### config.mk
export PLATFORM = asap7
export DESIGN_NAME = oclib_words_to_csr_arb
export DESIGN_NICKNAME = d
export VERILOG_FILES = /design/src/rtl/oclib_pkg.sv /design/src/rtl/oclib_rr_arbiter.sv /design/src/rtl/oclib_words_to_csr_arb.sv
export SDC_FILE = /design/constraint.sdc
export NUM_CORES = 1
export LEC_CHECK = 0
export BUFFER_PORTS_ARGS = -buffer_cell BUFx2_ASAP7_75t_R
export CORE_ASPECT_RATIO = 2
export CORE_MARGIN = 0.5
export CORE_UTILIZATION = 43
export CORNER = BC
export CTS_CLUSTER_SIZE = 20
export DETAILED_ROUTE_END_ITERATION = 10
export GPL_TIMING_DRIVEN = 0
export PLACE_DENSITY = 0.82
export SYNTH_ARGS = -nofsm -noshare
export SYNTH_HDL_FRONTEND = slang
export SYNTH_SLANG_ARGS = --single-unit
### constraint.sdc
# times in ps, capacitances in fF
create_clock -name clock -period 800 [get_ports clock]
set_input_delay 200 -clock clock [delete_from_list [all_inputs] [get_ports clock]]
set_output_delay 200 -clock clock [all_outputs]
set_load 5 [all_outputs]
### src/rtl/oclib_pkg.sv
// Shared CSR request/feedback types plus round-robin index helpers used by
// the word-to-CSR bridge family.
package oclib_pkg;

    typedef struct packed {
        logic        read;
        logic        write;
        logic [31:0] address;
        logic [31:0] wdata;
    } csr_32_s;

    typedef struct packed {
        logic        ready;
        logic        error;
        logic [31:0] rdata;
    } csr_32_fb_s;

    localparam int DefaultTimeoutCycles = 1024;

    function automatic int rrNext(input int index, input int channels);
        return (index + 1 >= channels) ? 0 : index + 1;
    endfunction

    function automatic int rrWrap(input int base, input int offset, input int channels);
        int sum;
        sum = base + offset;
        return (sum >= channels) ? sum - channels : sum;
    endfunction

endpackage

### src/rtl/oclib_rr_arbiter.sv
// Round-robin selector: picks the first requesting channel at or after the
// rotating pointer, and moves the pointer past the winner when told to.
module oclib_rr_arbiter
    import oclib_pkg::*;
#(
    parameter int  Channels = 2,
    localparam int IdxWidth = (Channels > 1) ? $clog2(Channels) : 1
) (
    input  logic                clock,
    input  logic                reset,
    input  logic [Channels-1:0] i_request,
    input  logic                i_enable,
    input  logic                i_advance,
    output logic [Channels-1:0] o_grant,
    output logic [IdxWidth-1:0] o_grantIndex
);

    logic [IdxWidth-1:0] r_rrPtr;
    logic                w_found;
    logic [IdxWidth-1:0] w_index;

    always_comb begin
        w_found = 1'b0;
        w_index = '0;
        for (int k = 0; k < Channels; k++) begin
            if (!w_found && i_request[rrWrap(int'(r_rrPtr), k, Channels)]) begin
                w_found = 1'b1;
                w_index = IdxWidth'(rrWrap(int'(r_rrPtr), k, Channels));
            end
        end
    end

    always_comb begin
        o_grant = '0;
        if (i_enable && w_found) begin
            o_grant[w_index] = 1'b1;
        end
    end

    assign o_grantIndex = w_index;

    always_ff @(posedge clock or posedge reset) begin
        if (reset) begin
            r_rrPtr <= '0;
        end else if (i_advance) begin
            r_rrPtr <= IdxWidth'(rrNext(int'(w_index), Channels));
        end
    end

endmodule

### src/rtl/oclib_words_to_csr_arb.sv
// Several word-request channels share one CSR master port; each request waits
// for target ready or a timeout, and the response goes back to its requester.
module oclib_words_to_csr_arb
    import oclib_pkg::*;
#(
    parameter int  Channels      = 2,
    parameter type CsrType       = oclib_pkg::csr_32_s,
    parameter type CsrFbType     = oclib_pkg::csr_32_fb_s,
    parameter int  TimeoutCycles = DefaultTimeoutCycles,
    parameter int  CountWidth    = 16,
    localparam int IdxWidth      = (Channels > 1) ? $clog2(Channels) : 1
) (
    input  logic                       clock,
    input  logic                       reset,
    input  CsrType   [Channels-1:0]    wordInData,
    input  logic     [Channels-1:0]    wordInValid,
    output logic     [Channels-1:0]    wordInReady,
    output CsrFbType [Channels-1:0]    wordOutData,
    output logic     [Channels-1:0]    wordOutValid,
    input  logic     [Channels-1:0]    wordOutReady,
    output CsrType                     csr,
    input  CsrFbType                   csrFb,
    output logic     [CountWidth-1:0]  timeoutCount,
    output logic                       busy
);

    localparam logic [1:0] StIdle = 2'd0;
    localparam logic [1:0] StWait = 2'd1;
    localparam logic [1:0] StResp = 2'd2;

    logic [1:0]                r_state;
    CsrType                    r_csr;
    logic [IdxWidth-1:0]       r_grantIdx;
    logic [CountWidth-1:0]     r_timer;
    logic [CountWidth-1:0]     r_timeoutCount;
    CsrFbType [Channels-1:0]   r_outData;
    logic [Channels-1:0]       r_outValid;

    logic                      w_idle;
    logic                      w_accept;
    logic                      w_noop;
    logic                      w_timeout;
    logic [Channels-1:0]       w_grant;
    logic [IdxWidth-1:0]       w_grantIdx;
    CsrType                    w_request;
    CsrFbType                  w_noopResp;
    CsrFbType                  w_timeoutResp;

    // Gating with reset keeps ready low while reset is held, even with valids up.
    assign w_idle    = (r_state == StIdle) && !reset;
    assign w_accept  = w_idle && (|wordInValid);
    assign w_request = wordInData[w_grantIdx];
    assign w_noop    = !w_request.read && !w_request.write;
    assign w_timeout = (TimeoutCycles != 0) && (r_timer == CountWidth'(TimeoutCycles - 1));

    oclib_rr_arbiter #(
        .Channels (Channels)
    ) uArbiter (
        .clock        (clock),
        .reset        (reset),
        .i_request    (wordInValid),
        .i_enable     (w_idle),
        .i_advance    (w_accept),
        .o_grant      (w_grant),
        .o_grantIndex (w_grantIdx)
    );

    always_comb begin
        w_noopResp          = '0;
        w_noopResp.ready    = 1'b1;
        w_timeoutResp       = '0;
        w_timeoutResp.ready = 1'b1;
        w_timeoutResp.error = 1'b1;
    end

    always_ff @(posedge clock or posedge reset) begin
        if (reset) begin
            r_state        <= StIdle;
            r_csr          <= '0;
            r_grantIdx     <= '0;
            r_timer        <= '0;
            r_timeoutCount <= '0;
            r_outData      <= '0;
            r_outValid     <= '0;
        end else begin
            case (r_state)
                StIdle: begin
                    if (w_accept) begin
                        r_grantIdx <= w_grantIdx;
                        r_timer    <= '0;
                        // A request with neither read nor write never touches the CSR tree.
                        if (w_noop) begin
                            r_outData[w_grantIdx]  <= w_noopResp;
                            r_outValid[w_grantIdx] <= 1'b1;
                            r_state                <= StResp;
                        end else begin
                            r_csr   <= w_request;
                            r_state <= StWait;
                        end
                    end
                end
                StWait: begin
                    if (csrFb.ready) begin
                        r_outData[r_grantIdx]  <= csrFb;
                        r_outValid[r_grantIdx] <= 1'b1;
                        r_csr.read             <= 1'b0;
                        r_csr.write            <= 1'b0;
                        r_state                <= StResp;
                    end else if (w_timeout) begin
                        r_outData[r_grantIdx]  <= w_timeoutResp;
                        r_outValid[r_grantIdx] <= 1'b1;
                        r_csr.read             <= 1'b0;
                        r_csr.write            <= 1'b0;
                        r_state                <= StResp;
                        if (!(&r_timeoutCount)) begin
                            r_timeoutCount <= r_timeoutCount + 1'b1;
                        end
                    end else if (!(&r_timer)) begin
                        r_timer <= r_timer + 1'b1;
                    end
                end
                StResp: begin
                    if (wordOutReady[r_grantIdx]) begin
                        r_outValid[r_grantIdx] <= 1'b0;
                        r_state                <= StIdle;
                    end
                end
                default: begin
                    r_state <= StIdle;
                end
            endcase
        end
    end

    assign wordInReady  = w_grant;
    assign wordOutData  = r_outData;
    assign wordOutValid = r_outValid;
    assign csr          = r_csr;
    assign timeoutCount = r_timeoutCount;
    assign busy         = (r_state != StIdle);

endmodule

==> metrics.md <==
| Metric | Value |
|---|---|
| Hold Crit Class | `flop to flop` |
| Required time of the worst setup path | `600 ps` |
| Layout-stage area growth over the synthesis result | `34.97%` |
| Final Wtd Congestion | `0.6207` |
| Area enclosed by the die boundary | `334.1 um2` |
| Reg2reg end | `wordOutData[17]` |
| Share of Yosys cell area claimed by the top area cell type | `0.5112` |
| Data arrival time at the worst-slack endpoint | `355 ps` |
| Number of distinct library cells after synthesis | `33` |
| Largest vdd supply drop | `2.542 mV` |
| Part of the Yosys area used for sequential elements | `0.5112` |
| Vias | `10525` |
| Finish-stage setup viols | `0` |
| Final count of pins violating max slew | `0` |
| Standby leakage power | `0.08388 uW` |
| H-Tree Depth | `4` |
| Time the worst path needs with I/O delays and setup | `555.1 ps` |
| Die span in y | `25.36 um` |
| Fmax | `1801 MHz` |
| Largest net degree at the start of global routing | `53` |
| #FFs+latches synth | `172` |
| Setup TNS | `0 ps` |
| Yosys synthesis warning count | `1` |
| Hpwl dp | `2437 um` |
| Post-place instance area | `165.0 um2` |
| Remaining antenna violation count | `0` |
| Hold Buf Count CTS | `0` |
| Slew at the pin closest to its max-slew limit | `108.3 ps` |
| Status | `completed` |
| Total clock sinks | `172` |
| Routed wire length per instance | `1.948 um` |
| Main area contributors after synthesis | `DFFASRHQNx1, AO22x1, AO21x1` |
| Top Ports | `327` |
| Unrepaired setup endpoints after global routing | `no` |
| Root buffer cell | `BUFx8` |
| Count of instances resized after the clock tree is built | `0` |
| Clock-pin slew on the worst setup and hold paths | `10 ps` |
| Number of vias per cell | `6.517` |
| GRT overflow | `0` |
| Number of buffers added on ports | `325` |
| Fraction of layout cells with a size suffix above 1 | `0.3610` |
| Area leader, netlist | `DFFASRHQNx1` |
| Clock Latency Late Sink | `66 ps` |
| Floorplan core area | `293.9 um2` |
| Crit share post-route | `0.6939` |
| Critical path class | `primary input to output port` |
| First-pass GRT wire length | `5009 um` |
| Max Cap Viol | `0` |
| Maximum clock skew at final layout | `11.70 ps` |
| Critical path origin | `wordInValid[0]` |
| Top cells by instance count after synthesis | `INVx1, DFFASRHQNx1, AO21x1, NAND2x1, OA21x2` |
| Finished layout cell area | `172.1 um2` |
| Post-synthesis instance total | `906` |
| Type of destination of the critical path | `output port` |
| Number of placement rows | `90` |
| Via count of the first global-routing pass | `10076` |
| Count of final hold-check violations | `0` |
| Average cell area after synthesis | `0.1408 um2` |
| P per Cell Area | `10370 mW/mm2` |
| Die Span X | `13.18 um` |
| Post-Synthesis Cell Area | `127.5 um2` |
| Async set or reset register ratio after synthesis | `1.000` |
| Length in cells of the worst reg-to-reg path | `8` |
| Clock tree from TritonCTS | `built` |
| CTS buffer count | `17` |
| Initial core utilization | `0.4339` |
| Total global-route track usage | `0.1156` |
| Max Fanout on Critical Path | `10` |
| DRC violations left | `0` |
| Clock buffer depth | `2` |
| Startpoint of the most critical register-to-register path | `r_timer[0]` |
| Number of detailed-routing iterations run before antenna repair | `4` |
| CP Capture Point | `wordInReady[0]` |
| Total wire length after detailed routing | `3146 um` |
| Primary FF master, synth | `DFFASRHQNx1` |
| Startpoint type of the worst setup path | `primary input` |
| Worst slew margin | `0.6614` |
| Worst R2R Setup Slack | `525 ps` |
| Diode insertion count for antenna repair | `0` |
| Net total in the final layout | `1596` |
| Most common cell in the synthesized netlist | `INVx1` |
| Setup bufs post-CTS | `0` |
| Iter 0 DRT Violations | `297` |
## where the power goes
| part | internal (uW) | leakage (uW) | total [uW] | switching, uW |
|---|---|---|---|---|
| Combinational | 351 | 0.0578 | 859 | 508 |
| Sequential | 490 | 0.0195 | 565 | 75.1 |
| Clock | 216 | 0.00657 | 361 | 145 |
## critical path, stage by stage
cell and delay [ps]:
BUFx2 13, NAND2x1 20, NAND2x1 21, BUFx2 30
BUFx2 28, AND2x2 19, BUFx2 19
## kinds of logic after synthesis
logic type | after synthesis | synth area share
AO/OA/AOI/OAI | 258 | 0.2159
AND/OR/NAND/NOR | 236 | 0.1687
buffers and inverters | 231 | 0.09339
flip-flops | 172 | 0.5112
XOR/XNOR | 8 | 0.01040
other | 1 | 0.0003429
## sequential cells by signal, summed over array words and instances, names as in the netlist
name              count
wordOutValid          2
r_timer              16
wordOutData          68
r_state               2
timeoutCount         16
r_grantIdx            1
uArbiter.r_rrPtr      1
csr                  66
## per-stage QoR
step | utilization | std cells | power [uW] | setup slack, ps | hold slack, ps
after floorplan | - | 1077 | 1202 | 276.3 | 36.03
after global placement | 0.5578 | 1582 | 1424 | 179.8 | 37.48
after detailed placement | 0.5612 | 1585 | 1429 | 245.4 | 38.01
after CTS | 0.5857 | 1615 | 1790 | 244.5 | 38.45
after global routing | 0.5857 | 1615 | 1838 | 235.5 | 40.06
final | 0.5857 | 1615 | 1785 | 244.9 | 38.34
## layer usage
layer,up-vias,global-route usage,part of all wire,wire [um]
M2,5589,0.2726,0.35,1093
M6,0,0,0,0
M7,-,0,0,0
M4,130,0.04799,0.15,486
M3,960,0.2226,0.47,1481
M5,0,0.02845,0.027,86
M1,3846,-,-,-
## area by class of cell
type / count / area, um2
Timing Repair Buffer: 328 / 24.65
Multi-Input combinational cell: 502 / 50.39
Clock buffer: 20 / 5.788
Buffer: 56 / 4.257
Sequential cell: 172 / 65.20
Tap cell: 180 / 5.249
Inverter: 175 / 7.684
Clock inverter: 10 / 1.400
Tie cell: 172 / 7.523
Fill cell: 1470 / 121.8
## worst min-delay path by stage
stage	start	endpoint	slack [ps]	cells after the start
final	wordOutData[67]	wordOutData[67]	38	1
after global routing	wordOutData[67]	wordOutData[67]	40	1
after CTS	wordOutData[67]	wordOutData[67]	38	1
after detailed placement	wordOutData[67]	wordOutData[67]	38	1
after global placement	wordOutData[67]	wordOutData[67]	37	1
after floorplan	wordOutData[33]	wordOutData[33]	36	1
## layout by cell type, fill, tap and decap left out, types with 4 or more instances in the layout
master,netlist,final
BUFx16f,0,19
OR3x1,16,16
OAI21x1,11,11
BUFx2,52,378
TIEHIx1,1,172
OR2x2,11,11
AOI21x1,7,7
AND3x1,71,71
AO21x1,90,90
DFFASRHQNx1,172,172
XNOR2x2,5,5
INVx5,0,6
AND2x2,10,10
AND4x1,9,9
INVx1,175,174
OA21x2,73,73
OR5x1,5,5
OR4x1,11,11
NOR2x1,17,17
AO22x1,66,66
AO32x1,4,4
NAND2x1,79,79
Power figures use the tool's default switching activity.
